==> config.mk <==
export PLATFORM = asap7
export DESIGN_NAME = mdu_issue_ctrl
export DESIGN_NICKNAME = d
export VERILOG_FILES = /design/src/rtl/mdu_pkg.sv /design/src/rtl/mdu_cycle_counter.sv /design/src/rtl/mdu_issue_ctrl.sv
export SDC_FILE = /design/constraint.sdc
export NUM_CORES = 1
export LEC_CHECK = 0
export ABC_AREA = 1
export BUFFER_PORTS_ARGS = -buffer_cell BUFx2_ASAP7_75t_R
export CAP_MARGIN = 20
export CELL_PAD_IN_SITES_DETAIL_PLACEMENT = 0
export CELL_PAD_IN_SITES_GLOBAL_PLACEMENT = 1
export CORE_ASPECT_RATIO = 1.2
export CORE_MARGIN = 1
export CORE_UTILIZATION = 33
export CORNER = WC
export DETAILED_ROUTE_END_ITERATION = 7
export PLACE_DENSITY_LB_ADDON = 0.08
export SYNTH_ARGS = -nofsm -noshare
export SYNTH_HDL_FRONTEND = slang
export SYNTH_SLANG_ARGS = --single-unit
export TNS_END_PERCENT = 5
==> constraint.sdc <==
# times in ps, capacitances in fF
create_clock -name clk -period 320 [get_ports clk]
set_clock_uncertainty 15 [all_clocks]
set_input_delay 32 -clock clk [delete_from_list [all_inputs] [get_ports clk]]
set_output_delay 32 -clock clk [all_outputs]
set_load 0.5 [all_outputs]
==> src/rtl/mdu_pkg.sv <==
// Shared encodings and default latencies for the multiply/divide issue controller.
// Also holds the small helpers used to decode the E-stage class.
package mdu_pkg;

    typedef enum logic [3:0] {
        CLS_NONE  = 4'd0,
        CLS_MULT  = 4'd1,
        CLS_MULTU = 4'd2,
        CLS_DIV   = 4'd3,
        CLS_DIVU  = 4'd4,
        CLS_MFHI  = 4'd5,
        CLS_MFLO  = 4'd6,
        CLS_MTHI  = 4'd7,
        CLS_MTLO  = 4'd8
    } mdu_class_e;

    typedef enum logic [2:0] {
        OP_MULT  = 3'd0,
        OP_MULTU = 3'd1,
        OP_DIV   = 3'd2,
        OP_DIVU  = 3'd3
    } mdu_op_e;

    typedef enum logic {
        ST_IDLE = 1'b0,
        ST_RUN  = 1'b1
    } mdu_state_e;

    localparam int unsigned MULT_LAT_DEF = 5;
    localparam int unsigned DIV_LAT_DEF  = 10;

    // Classes 9..15 fall through to "not a start class", i.e. behave as NONE.
    function automatic logic is_start_class(input logic [3:0] cls);
        return (cls == CLS_MULT) || (cls == CLS_MULTU) ||
               (cls == CLS_DIV)  || (cls == CLS_DIVU);
    endfunction

    function automatic logic is_mult_class(input logic [3:0] cls);
        return (cls == CLS_MULT) || (cls == CLS_MULTU);
    endfunction

endpackage

==> src/rtl/mdu_cycle_counter.sv <==
// Loadable 4-bit down-counter; o_tc flags the last busy cycle (count == 1).
module mdu_cycle_counter (
    input  logic       clk,
    input  logic       rst_n,
    input  logic       i_load,
    input  logic [3:0] i_load_val,
    input  logic       i_dec,
    output logic [3:0] o_count,
    output logic       o_tc
);

    logic [3:0] r_count;

    always_ff @(posedge clk) begin
        if (!rst_n) begin
            r_count <= 4'd0;
        end else if (i_load) begin
            r_count <= i_load_val;
        end else if (i_dec && (r_count != 4'd0)) begin
            r_count <= r_count - 4'd1;
        end
    end

    assign o_count = r_count;
    assign o_tc    = (r_count == 4'd1);

endmodule

==> src/rtl/mdu_issue_ctrl.sv <==
// Issue/sequencing control for the MDU: start pulse, busy/stall, HI/LO strobes
// and a commit pulse timed by a per-operation latency.
module mdu_issue_ctrl
    import mdu_pkg::*;
#(
    parameter int unsigned MULT_LAT = MULT_LAT_DEF,
    parameter int unsigned DIV_LAT  = DIV_LAT_DEF
) (
    input  logic       clk,
    input  logic       reset,
    input  logic       E_valid,
    input  logic [3:0] E_class,
    input  logic       Req,
    input  logic       D_uses_mdu,
    output logic       mdu_start,
    output logic [2:0] mdu_op,
    output logic       hi_write,
    output logic       lo_write,
    output logic       hi_read,
    output logic       lo_read,
    output logic       busy,
    output logic       stall_D,
    output logic       commit,
    output logic [3:0] cnt,
    output logic       o_dbg_state
);

    mdu_state_e r_state;
    logic       w_idle;
    logic       w_run;
    logic       w_start;
    logic       w_tc;
    logic [3:0] w_cnt;
    logic [3:0] w_load_val;
    logic [2:0] w_op;

    assign w_idle = (r_state == ST_IDLE);
    assign w_run  = (r_state == ST_RUN);

    // Starts and MT writes are only honoured from IDLE with no pending exception.
    assign w_start    = w_idle && E_valid && is_start_class(E_class) && !Req;
    assign w_load_val = is_mult_class(E_class) ? 4'(MULT_LAT) : 4'(DIV_LAT);

    always_comb begin
        w_op = OP_MULT;
        case (E_class)
            CLS_MULTU: w_op = OP_MULTU;
            CLS_DIV:   w_op = OP_DIV;
            CLS_DIVU:  w_op = OP_DIVU;
            default:   w_op = OP_MULT;
        endcase
    end

    mdu_cycle_counter u_counter (
        .clk        (clk),
        .rst_n      (reset),
        .i_load     (w_start),
        .i_load_val (w_load_val),
        .i_dec      (w_run),
        .o_count    (w_cnt),
        .o_tc       (w_tc)
    );

    always_ff @(posedge clk) begin
        if (!reset) begin
            r_state <= ST_IDLE;
        end else begin
            case (r_state)
                ST_IDLE: if (w_start) r_state <= ST_RUN;
                ST_RUN:  if (w_tc)    r_state <= ST_IDLE;
                default:              r_state <= ST_IDLE;
            endcase
        end
    end

    // Every output is forced low while reset is asserted, even before the edge.
    assign mdu_start   = reset && w_start;
    assign mdu_op      = (reset && w_start) ? w_op : 3'd0;
    assign hi_write    = reset && E_valid && (E_class == CLS_MTHI) && w_idle && !Req;
    assign lo_write    = reset && E_valid && (E_class == CLS_MTLO) && w_idle && !Req;
    assign hi_read     = reset && E_valid && (E_class == CLS_MFHI);
    assign lo_read     = reset && E_valid && (E_class == CLS_MFLO);
    assign busy        = reset && (w_run || w_start);
    assign stall_D     = D_uses_mdu && busy;
    assign commit      = reset && w_run && w_tc;
    assign cnt         = reset ? w_cnt : 4'd0;
    assign o_dbg_state = reset && w_run;

endmodule

---- Word-level counts from Yosys, hierarchy flattened ----
Cells that the tools add are included.
storage, ports and cells
  bits in registers ....................... 5
  output and inout port bits .............. 16
  word-level logic and storage cells ...... 47
cells by class
  $add $sub $neg .......................... 1
  equality and inequality tests ........... 9
  multiplexer cells ....................... 9
  bitwise logic cells ..................... 1
  reductions and logical operators ........ 25
operators by type and width
  cell                                                  count
  logical AND 1 bit                                     18
  equality test 4 x 3 -> 1 bit (second input constant)  4
  2-to-1 mux 4 bit                                      4
  equality test 4 x 1 -> 1 bit (second input constant)  2
  equality test 4 x 2 -> 1 bit (second input constant)  2
  case mux 2 bit (3 select lines)                       1
  equality test 4 bit (second input constant)           1
  logical OR 1 bit                                      4
  nonzero test 4 bit                                    1
  subtractor 4 x 1 -> 4 bit (second input constant)     1
  2-to-1 mux 3 bit                                      1
  2-to-1 mux 1 bit                                      2
  case mux 1 bit (2 select lines)                       1
  nonzero test 2 bit                                    1
  zero test 1 bit                                       1
  inverter 1 bit                                        1

---- Depth between registers and ports, before layout ----
Gate-level depths: netlist of run 1.
  word-level depth ........................ 9
  depth in mapped cells ................... 8
  gate-level depth less buffers ........... 8

---- Hierarchy ----
From an unflattened synthesis of run 1, not the netlist that was laid out.
unflattened totals
  cells, all modules ...................... 96
  area total of the unflattened synthesis .. 9.492 µm²
by module, submodules not included
  module             instances  cells each  area each (µm²)
  mdu_cycle_counter  1          46          5.336
  mdu_issue_ctrl     1          50          4.155

---- Worst setup path before layout of run 1 ----
OpenSTA, ideal clock, no wires.
  path kind ............................... register to register
  from .................................... register r_state
  to ...................................... register u_counter.r_count[2], in the netlist u_counter.o_count[2]
  setup time .............................. 29.5 ps
  data arrival time ....................... 287.6 ps
  slack ................................... -12.1 ps
  cell stages (with the launch flop) ...... 8
  path buffers ............................ 0
  path through ............................ DFFHQNx1 -> NAND3x1 -> INVx2 -> OAI21x1 -> NOR2x2 -> INVx2 -> AOI21x1 -> NOR2x2
on the way
  word-level cells in the longest chain between the ends .. 5
ends and longest elaborated chain
  item                                                           RTL line                 source
  from (decl)                                                    mdu_issue_ctrl.sv:28     mdu_state_e r_state;
  from (signal assigned)                                         mdu_issue_ctrl.sv:66     r_state <= ST_IDLE;
  from (signal assigned)                                         mdu_issue_ctrl.sv:69     ST_IDLE: if (w_start) r_state <= ST_RUN;
  from (signal assigned)                                         mdu_issue_ctrl.sv:70     ST_RUN: if (w_tc) r_state <= ST_IDLE;
  inverter 1 bit                                                 -
  logical AND 1 bit (3 in a row)                                 mdu_issue_ctrl.sv:41     assign w_start = w_idle && E_valid && is_start_class(E_class) && !Req;
  2-to-1 mux 4 bit / nonzero test 2 bit (equally long branches)  -
  to (signal assigned)                                           mdu_cycle_counter.sv:18  r_count <= i_load_val;
  to (signal assigned)                                           mdu_cycle_counter.sv:20  r_count <= r_count - 4'd1;
  to (decl)                                                      mdu_cycle_counter.sv:12  logic [3:0] r_count;
Parallel ways exist; a longest one is shown, timed or not.
A chain may end at the register's enable or synchronous reset.

---- Final worst setup path of run 1 ----
  from .................................... register u_counter.r_count[0], in the netlist u_counter.o_count[0]
  to ...................................... output commit
on the way
  word-level cells in the longest chain between the ends .. 2
ends and longest elaborated chain
  item                          RTL line                 source
  equality test 4 x 1 -> 1 bit  mdu_cycle_counter.sv:25  assign o_tc = (r_count == 4'd1);
  logical AND 1 bit             mdu_issue_ctrl.sv:85     assign commit = reset && w_run && w_tc;
  to (decl)                     mdu_issue_ctrl.sv:23     output logic commit,
No other way between the ends.

==> impl_metrics.json, run 1 <==
{
  "drt_iter0_drc": 1,
  "fin_crit_sh_pct": 111,
  "track_usage_pct": 5.40,
  "cts_hold_buf": 0,
  "area_growth_pct": 50.9,
  "ios": 25,
  "grt_start_max_net_pins": 6,
  "cp_max_fo": 4,
  "placed_area_um2": 12.9,
  "crit_required_ps": 273,
  "clkTransAtPathRegs_ps": 20,
  "worst_slew_pin_slew_ps": 67.1,
  "rsz0062_at_grt": "true",
  "first_global_vias": 873,
  "max_slew_margin_pct": 79.0,
  "synthArstFlopShare_pct": 0,
  "p_int_uw": 36.3,
  "irDropWorstVdd_v": 0.00206,
  "power_density_nw_per_um2": 4070,
  "grt.busiest_layer": "M3",
  "hold_viol_final": 0,
  "die-area_um2": 52.1,
  "antenna_left": 0,
  "worstSetupEndpointType": "primary output",
  "grtUsagem3_pct": 12.2,
  "p_sw_uw": 18.6,
  "viasPerCell": 4.66,
  "mappedNetlistNets": 92,
  "hold_class": "input port to register",
  "post-dp-hpwl_um": 170,
  "synth_cells": 83,
  "portBuffers": 23,
  "m2_usage_pct": 8.82,
  "routabilityCongestion": 0.470,
  "cts_tree": "done",
  "pre_cts_ws_ps": 1.34,
  "nets": 136,
  "setup_viol_count_final": 9,
  "grt_overflow": 0,
  "arrival_ps": 309,
  "synthFlopType": "DFFHQNx1",
  "drv_slew": 0,
  "yosysSeqAreaShare_pct": 16.3,
  "syn_area_um2": 8.97,
  "total_power_uw": 55.0,
  "whs_ps": 8.33,
  "fin_crit_ps": 356,
  "use_m4_pct": 1.43,
  "seqPwrFrac_pct": 30.0,
  "drive_above_1_share_pct": 57.1,
  "htreeDepth": 1,
  "fin_setup_tns_ps": -210,
  "design_area_um2": 13.5,
  "clockBufferDepth": 2,
  "cap_viol_max_count": 0,
  "violations": "negative setup slack",
  "rows": 20,
  "yosys.area.top_type": "DFFHQNx1",
  "num_vias": 773,
  "finalWirelength_um": 194,
  "dieHeight_um": 7.71,
  "cts_root_buf": "BUFx2",
  "synth_top_area_share_pct": 16.3,
  "insertion_delay_ps": 53,
  "synth_seq_cells": 5,
  "clockPowerShare_pct": 29.0,
  "chipWidth_um": 6.76,
  "num_antenna_cells": 0,
  "syn_area_per_cell_um2": 0.108,
  "synth_common_cells": "NOR2x1 (13), INVx1 (9), NAND2x1 (9)",
  "coreArea_um2": 25.4,
  "cp-start-kind": "register",
  "grt_pass1_wl_um": 345,
  "cts_made_buffers": 3,
  "p_leak_uw": 0.194,
  "timing.final.ws_setup_ps": -35.9,
  "max_freq_ghz": 2.81,
  "critPathKind": "register to primary output",
  "dr.pass1.iters": 2,
  "synth.area.top_cells": "DFFHQNx1 (16%), NOR2x1 (13%), NAND2x1 (8.8%)",
  "synth_most_common_cell": "NOR2x1",
  "comb_power_share_pct": 41.0,
  "cts.sinks": 5,
  "drc": 0,
  "ys_warn_count": 1,
  "start_util_pct": 35.3,
  "synth_cell_type_count": 26,
  "outcome": "finished with violations",
  "wl_per_cell_um": 1.17,
  "swShare_pct": 33.7
}
-- cells by family (layout without fill, tap and decap cells) --
family	after synthesis	after routing	share of synthesized area (%)
and+or+nand+nor	42	42	48.1
AOI/OAI and AO/OA	16	16	20.3
buffers and inverters	16	59	9.43
DFF	5	5	16.3
xor gates and xnor gates	3	3	5.37
other	1	1	0.488
-- layout by cell type (no fill, tap or decap) --
cell type  netlist  final
AOI211x1         1      1
INVx2            5      6
AND5x1           2      2
OA21x2           2      2
NAND2x2          2      3
AND3x1           1      1
INVx1            9      8
XOR2x2           3      3
NOR3x1           1      1
BUFx3            0      8
DFFHQNx1         5      5
AO21x1           2      2
OAI21x1          5      5
AO21x2           1      1
NAND2x1          9      8
AND4x2           1      1
NAND3x1          1      1
NOR2x1          13     13
AND2x2           5      5
TIELOx1          1      1
BUFx6f           0      1
OR3x1            1      1
BUFx2            1     35
AND2x4           1      1
NOR2x2           4      4
OR2x2            1      1
AOI21x1          5      5
INVx4            1      1
-- metal layers --
| metal | share of wire, % | vias to the layer above | wire [um] |
|---|---|---|---|
| M1 | - | 345 | - |
| M2 | 30 | 377 | 58 |
| M3 | 54 | 32 | 105 |
| M4 | 7.2 | 19 | 14 |
| M5 | 8.2 | 0 | 16 |
| M6 | 0 | 0 | 0 |
| M7 | 0 | - | 0 |
-- worst max-delay path: stages (launching register included) --
cell and delay [ps]:
DFFHQNx1 93, BUFx3 45, OR3x1 51, INVx1 15, AND2x2 28, BUFx3 23
-- what timing repair did --
item                                    CTS  global route
setup buffers                             2             0
endpoints found under the setup margin    8            11
resized for setup                         6             4
pin swaps                                 3             3
gates cloned                              0             0
-- power by group through the flow --
stage,combinational (uW),sequential [uW],clock (uW)
2_1_floorplan,14.2,17.3,0
3_3_place_gp,21.7,16.9,0
3_5_place_dp,21.7,16.9,0
4_1_cts,22.5,16.5,16.1
5_1_grt,23.9,16.6,17.2
6_report,22.6,16.5,16.0
-- area by class of cell --
type	instances	area [um^2]
clock buffers	4	0.292
fillers	173	11.8
inverters	15	0.787
multi-input cells	61	6.68
flip-flops and latches	5	1.46
well taps	40	1.17
tie cells	1	0.0437
repair buffers	40	3.11
-- worst paths after layout --
kind | start | endpoint | slack [ps] | depth (start not counted)
setup / recovery | u_counter.o_count[0]$_SDFFE_PN0P_ | commit | -36 | 5
setup reg to reg | r_state$_SDFF_PN0_ | u_counter.o_count[2]$_SDFFE_PN0P_ | -10 | 8
hold / removal | reset | u_counter.o_count[3]$_SDFFE_PN0P_ | 8 | 3
hold reg to reg | u_counter.o_count[1]$_SDFFE_PN0P_ | u_counter.o_count[1]$_SDFFE_PN0P_ | 119 | 4
-- state kept, by name, indices dropped and copies added (netlist names) --
name	cells
u_counter.o_count	4
r_state	1
-- through the flow --
step | instances | util (%)
2_1_floorplan | 83 | -
3_3_place_gp | 160 | 50.9
3_5_place_dp | 160 | 50.9
4_1_cts | 166 | 52.9
5_1_grt | 166 | 53.3
6_report | 166 | 53.3
Power figures use the tool's default switching activity.
==> inputs of run 2 (changes only) <==
- HOLD_SLACK_MARGIN: not set -> 10.0
- SYNTH_HIERARCHICAL: not set -> 1
- SYNTH_MINIMUM_KEEP_SIZE: not set -> 0
==> impl_metrics.json, run 2 <==
{
  "outcome": "finished with violations",
  "violations": "negative setup slack",
  "max_slew_margin_pct": 73.1,
  "viasPerCell": 4.54,
  "layout_commonest_cell": "BUFx2",
  "cp_common_cell": "NOR2x1",
  "ys_warn_count": 33,
  "synth_common_cells": "INVx1 (19), NAND2x1 (14), AOI21x1 (11), AND2x2 (8), NOR2x1 (8)",
  "drive_above_1_share_pct": 49.3,
  "nets": 150,
  "design_area_um2": 14.0,
  "ff2ff_path_depth": 8,
  "cts_hold_buf": 0,
  "cp_num_cells": 5,
  "synth_top_area_share_pct": 15.4,
  "cts_root_buf": "BUFx2",
  "coreArea_um2": 27.6,
  "syn_area_per_cell_um2": 0.0989,
  "critPathKind": "register to primary output",
  "r2r-start": "r_state$_SDFF_PN0_",
  "track_usage_pct": 4.91,
  "total_power_uw": 53.7,
  "cap_viol_max_count": 0,
  "grt_start_max_net_pins": 9,
  "drt_iter0_drc": 13,
  "cp-startpoint": "r_state$_SDFF_PN0_",
  "cp_num_buf_inv": 1,
  "htreeDepth": 1,
  "chipWidth_um": 6.90,
  "drv_slew": 0,
  "rr_endpoint": "u_counter/o_count[3]$_SDFFE_PN0P_",
  "rows": 21,
  "die-area_um2": 54.3,
  "synth_cell_type_count": 20,
  "yosysSeqAreaShare_pct": 15.4,
  "crit_end": "mdu_op[1]",
  "clkTransAtPathRegs_ps": 19,
  "synth_cells": 96,
  "post-dp-hpwl_um": 169,
  "clockBufferDepth": 2,
  "cp-start-kind": "register",
  "nFillCells": 184,
  "area_growth_pct": 47.9,
  "finalWirelength_um": 191,
  "drc": 0,
  "antenna_left": 0,
  "wl_m2_um": 63,
  "cts_tree": "done",
  "num_antenna_cells": 0,
  "synthFlopType": "DFFHQNx1",
  "first_global_vias": 868,
  "routabilityCongestion": 0.521,
  "seq_area_um2": 1.46,
  "worstPathCellList": "NAND2x1 > NOR2x1 > OAI21x1 > NOR2x1 > BUFx3",
  "path_delay_family": "simple AND/OR/NAND/NOR gates",
  "largest_reg_flops": 4,
  "r2r_slack_ps": -19,
  "dieHeight_um": 7.87,
  "p_leak_uw": 0.205,
  "pre_cts_ws_ps": -6.16,
  "hold_viol_final": 0,
  "ios": 25,
  "timing.final.ws_setup_ps": -19.3,
  "cts_made_buffers": 3,
  "grt_pass1_wl_um": 338,
  "yosys.area.top_type": "DFFHQNx1",
  "dr.pass1.iters": 2,
  "start_util_pct": 34.4,
  "setup_viol_count_final": 12,
  "fin_crit_ps": 339,
  "irDropWorstVdd_v": 0.00174,
  "cp_max_fo": 6,
  "worstSetupEndpointType": "primary output",
  "syn_area_um2": 9.49,
  "fin_crit_sh_pct": 106,
  "synth_seq_cells": 5,
  "dr_wl_m3_um": 98,
  "insertion_delay_ps": 52,
  "dr.max_layer_used": "M5",
  "place_inst": 172,
  "grt_overflow": 0,
  "holdCritStartpoint": "reset",
  "fin_setup_tns_ps": -175,
  "worst_path_max_delay_cell": "DFFHQNx1",
  "multi_input_area_um2": 6.53,
  "placed_area_um2": 13.2,
  "arrival_ps": 292,
  "fin_cells": 182,
  "num_vias": 827,
  "portBuffers": 23,
  "max_freq_ghz": 2.95,
  "mappedNetlistNets": 105,
  "synth.area.top_cells": "DFFHQNx1 (15%), AOI21x1 (14%), NAND2x1 (13%)",
  "wl_per_cell_um": 1.05,
  "slowest_delay_ps": 83,
  "cts.sinks": 5,
  "final_cell_mix": "BUFx2 (39), INVx1 (19), NAND2x1 (13)",
  "worst_slew_pin_slew_ps": 86.0,
  "synth_most_common_cell": "INVx1",
  "hold_class": "input port to register",
  "crit_required_ps": 273,
  "synthArstFlopShare_pct": 0,
  "rsz0062_at_grt": "true",
  "dr_wl_m4_um": 13,
  "power_density_nw_per_um2": 3820
}
run 2: cell type report:
cell class / instances / share of cell area, %
sequential: 5 / 10.4
inverter: 23 / 7.79
timing repair buffer: 44 / 24.2
tie: 1 / 0.312
tap: 42 / 8.72
multi-input combinational: 63 / 46.5
clock buffer: 4 / 2.08
run 2: power breakdown:
part | total [uW] | switching [uW] | internal [uW] | leakage (uW)
clock network | 15.7 | 5.93 | 9.73 | 0.00377
logic | 21.7 | 11.5 | 9.97 | 0.188
registers | 16.4 | 0.436 | 15.9 | 0.0129
total | 53.7 | 17.9 | 35.6 | 0.205
run 2: logic make-up (layout without fill, tap and decap cells):
| logic type | after synthesis | in the layout | share of synthesized area (%) |
|---|---|---|---|
| and+or+nand+nor | 42 | 42 | 42.2 |
| buffers and inverters | 27 | 71 | 16.0 |
| AOI/OAI and AO/OA | 20 | 20 | 24.3 |
| DFF | 5 | 5 | 15.4 |
| other | 1 | 1 | 0.461 |
| xor gates and xnor gates | 1 | 1 | 1.69 |
run 2: how the worst min path moves through the flow:
stage	end	slack [ps]	cells after the start
2_1_floorplan	u_counter/o_count[0]$_SDFFE_PN0P_	18	2
3_3_place_gp	u_counter/o_count[0]$_SDFFE_PN0P_	101	4
3_5_place_dp	u_counter/o_count[0]$_SDFFE_PN0P_	101	4
4_1_cts	r_state$_SDFF_PN0_	40	5
5_1_grt	r_state$_SDFF_PN0_	45	5
6_report	r_state$_SDFF_PN0_	42	5
run 2: metrics by stage:
stage                     hold WS (ps)  utilization, %
final                             41.6            51.0
after global routing              45.3            51.0
after floorplan                   17.5               -
after detailed placement           101            47.7
after CTS                         40.1            50.4
after global placement             101            47.7
run 2: repair_timing:
item	CTS	global route
pin swaps	7	5
endpoints found under the setup margin	8	12
setup buffers	5	1
resized for setup	5	2
hold endpoints to repair	0	0
run 2: worst min-delay path, stage by stage:
cell and delay [ps]:
BUFx2 28, INVx1 14, NOR2x1 15, INVx1 23
OAI21x1 17
run 2: per-layer routing:
metal  global-route usage [%]  vias to the layer above
M7                          0                        -
M6                          0                        0
M5                       3.95                        0
M4                       1.50                       17
M3                       10.2                       32
M2                       8.51                      403
M1                          -                      375
==> inputs of run 3 (changes only) <==
- GPL_TIMING_DRIVEN: not set -> 0
==> impl_metrics.json, run 3 (synthesis gave the netlist of run 2 again) <==
{
  "p_leak_uw": 0.197,
  "grt_start_max_net_pins": 11,
  "worstSetupEndpointType": "primary output",
  "die-area_um2": 54.3,
  "hold_viol_final": 0,
  "placed_area_um2": 12.5,
  "cts_tree": "done",
  "cts_hold_buf": 0,
  "drc": 0,
  "insertion_delay_ps": 52,
  "grt_overflow": 0,
  "grt_pass1_wl_um": 326,
  "nFillCells": 189,
  "first_global_vias": 832,
  "drv_slew": 0,
  "arrival_ps": 297,
  "layout_commonest_cell": "BUFx2",
  "outcome": "finished with violations",
  "post-dp-hpwl_um": 158,
  "wl_per_cell_um": 1.07,
  "design_area_um2": 13.3,
  "viasPerCell": 4.59,
  "portBuffers": 23,
  "timing.final.ws_setup_ps": -23.9,
  "nets": 139,
  "coreArea_um2": 27.6,
  "num_antenna_cells": 0,
  "track_usage_pct": 4.72,
  "dieHeight_um": 7.87,
  "cap_viol_max_count": 0,
  "final_util_pct": 48.4,
  "chipWidth_um": 6.90,
  "drt_iter0_drc": 2,
  "drive_above_1_share_pct": 45.7,
  "max_slew_margin_pct": 71.4,
  "num_vias": 785,
  "finalWirelength_um": 183,
  "cts.sinks": 5,
  "irDropWorstVdd_v": 0.00227,
  "worst_slew_pin_slew_ps": 91.5,
  "clockBufferDepth": 2,
  "rsz0062_at_grt": "true",
  "cp-start-kind": "register",
  "cts_root_buf": "BUFx2",
  "final_cell_mix": "BUFx2 (30), INVx1 (18), NAND2x1 (14)",
  "routabilityCongestion": 0.520,
  "max_freq_ghz": 2.91,
  "area_growth_pct": 40.4,
  "dr.pass1.iters": 2,
  "crit_required_ps": 273,
  "hold_class": "input port to register",
  "critPathKind": "register to primary output",
  "setup_viol_count_final": 10,
  "htreeDepth": 1,
  "ios": 25,
  "cts_made_buffers": 3,
  "rows": 21,
  "antenna_left": 0,
  "clkTransAtPathRegs_ps": 20,
  "fin_crit_sh_pct": 107,
  "violations": "negative setup slack",
  "start_util_pct": 34.4,
  "largest_reg_flops": 4,
  "power_density_nw_per_um2": 3950,
  "fin_crit_ps": 344,
  "cp_max_fo": 6
}
-- run 3: cell types whose count changed in the layout (fill, tap and decap cells not counted) --
cell / change
NAND2x2: -1
NAND2x1: +1
AND3x2: +1
BUFx6f: +2
INVx4: -1
INVx3: +1
BUFx3: -4
AND3x1: -1
INVx1: -1
BUFx2: -9
INVx5: +1
-- run 3: where the power goes --
| group | switching (uW) | internal (uW) |
|---|---|---|
| Combinational | 11.3 | 8.94 |
| Sequential | 0.374 | 15.9 |
| Clock | 6.23 | 9.74 |
| Total | 17.9 | 34.6 |
-- run 3: path summary, 6_finish.rpt --
check | cells after the start | slack (ps) | to | startpoint
worst max-delay path | 5 | -24 | mdu_op[1] | r_state$_SDFF_PN0_
worst min-delay path | 3 | 14 | u_counter/o_count[0]$_SDFFE_PN0P_ | reset
worst max register to register | 8 | -4 | u_counter/o_count[1]$_SDFFE_PN0P_ | r_state$_SDFF_PN0_
worst min register to register | 4 | 122 | u_counter/o_count[1]$_SDFFE_PN0P_ | u_counter/o_count[1]$_SDFFE_PN0P_
-- run 3: critical path, stage by stage (launching register included) --
cell and delay, ps:
DFFHQNx1 85, NAND2x1 35, NOR2x1 28, OAI21x1 33, NOR2x1 31, BUFx3 32
-- run 3: cell type report --
class	instances	area [um^2]	area share, %
Buffer	4	0.510	3.83
Clock buffer	4	0.292	2.19
Inverter	23	1.14	8.53
Multi-Input combinational cell	63	6.49	48.7
Sequential cell	5	1.46	10.9
Tap cell	42	1.22	9.19
Tie cell	1	0.0437	0.328
Timing Repair Buffer	29	2.17	16.3
-- run 3: timing repair --
action                                  in CTS  in global routing
endpoints found under the setup margin      11                 12
pin swaps                                    5                  1
gates resized for setup                      5                  3
setup buffers                                6                  0
-- run 3: through the flow --
stage / cells / hold slack (ps) / TNS [ps] / worst slack, ps / power (uW)
2_1_floorplan: 96 / 17.5 / -17.1 / -10.3 / 31.9
3_3_place_gp: 161 / 74.1 / -58.0 / -21.8 / 36.2
3_5_place_dp: 161 / 73.6 / -58.5 / -22.6 / 36.2
4_1_cts: 171 / 15.5 / -198 / -28.3 / 52.7
5_1_grt: 171 / 19.0 / -281 / -35.5 / 54.6
6_report: 171 / 13.6 / -155 / -23.9 / 52.6
-- run 3: metal layers --
layer / GRT usage, % / routed length [um] / vias to the layer above
M5: 3.79 / 14 / 0
M4: 1.66 / 14 / 13
M3: 10.0 / 93 / 35
M1: - / - / 353
M2: 7.79 / 60 / 384
M6: 0 / 0 / 0
M7: 0 / 0 / -
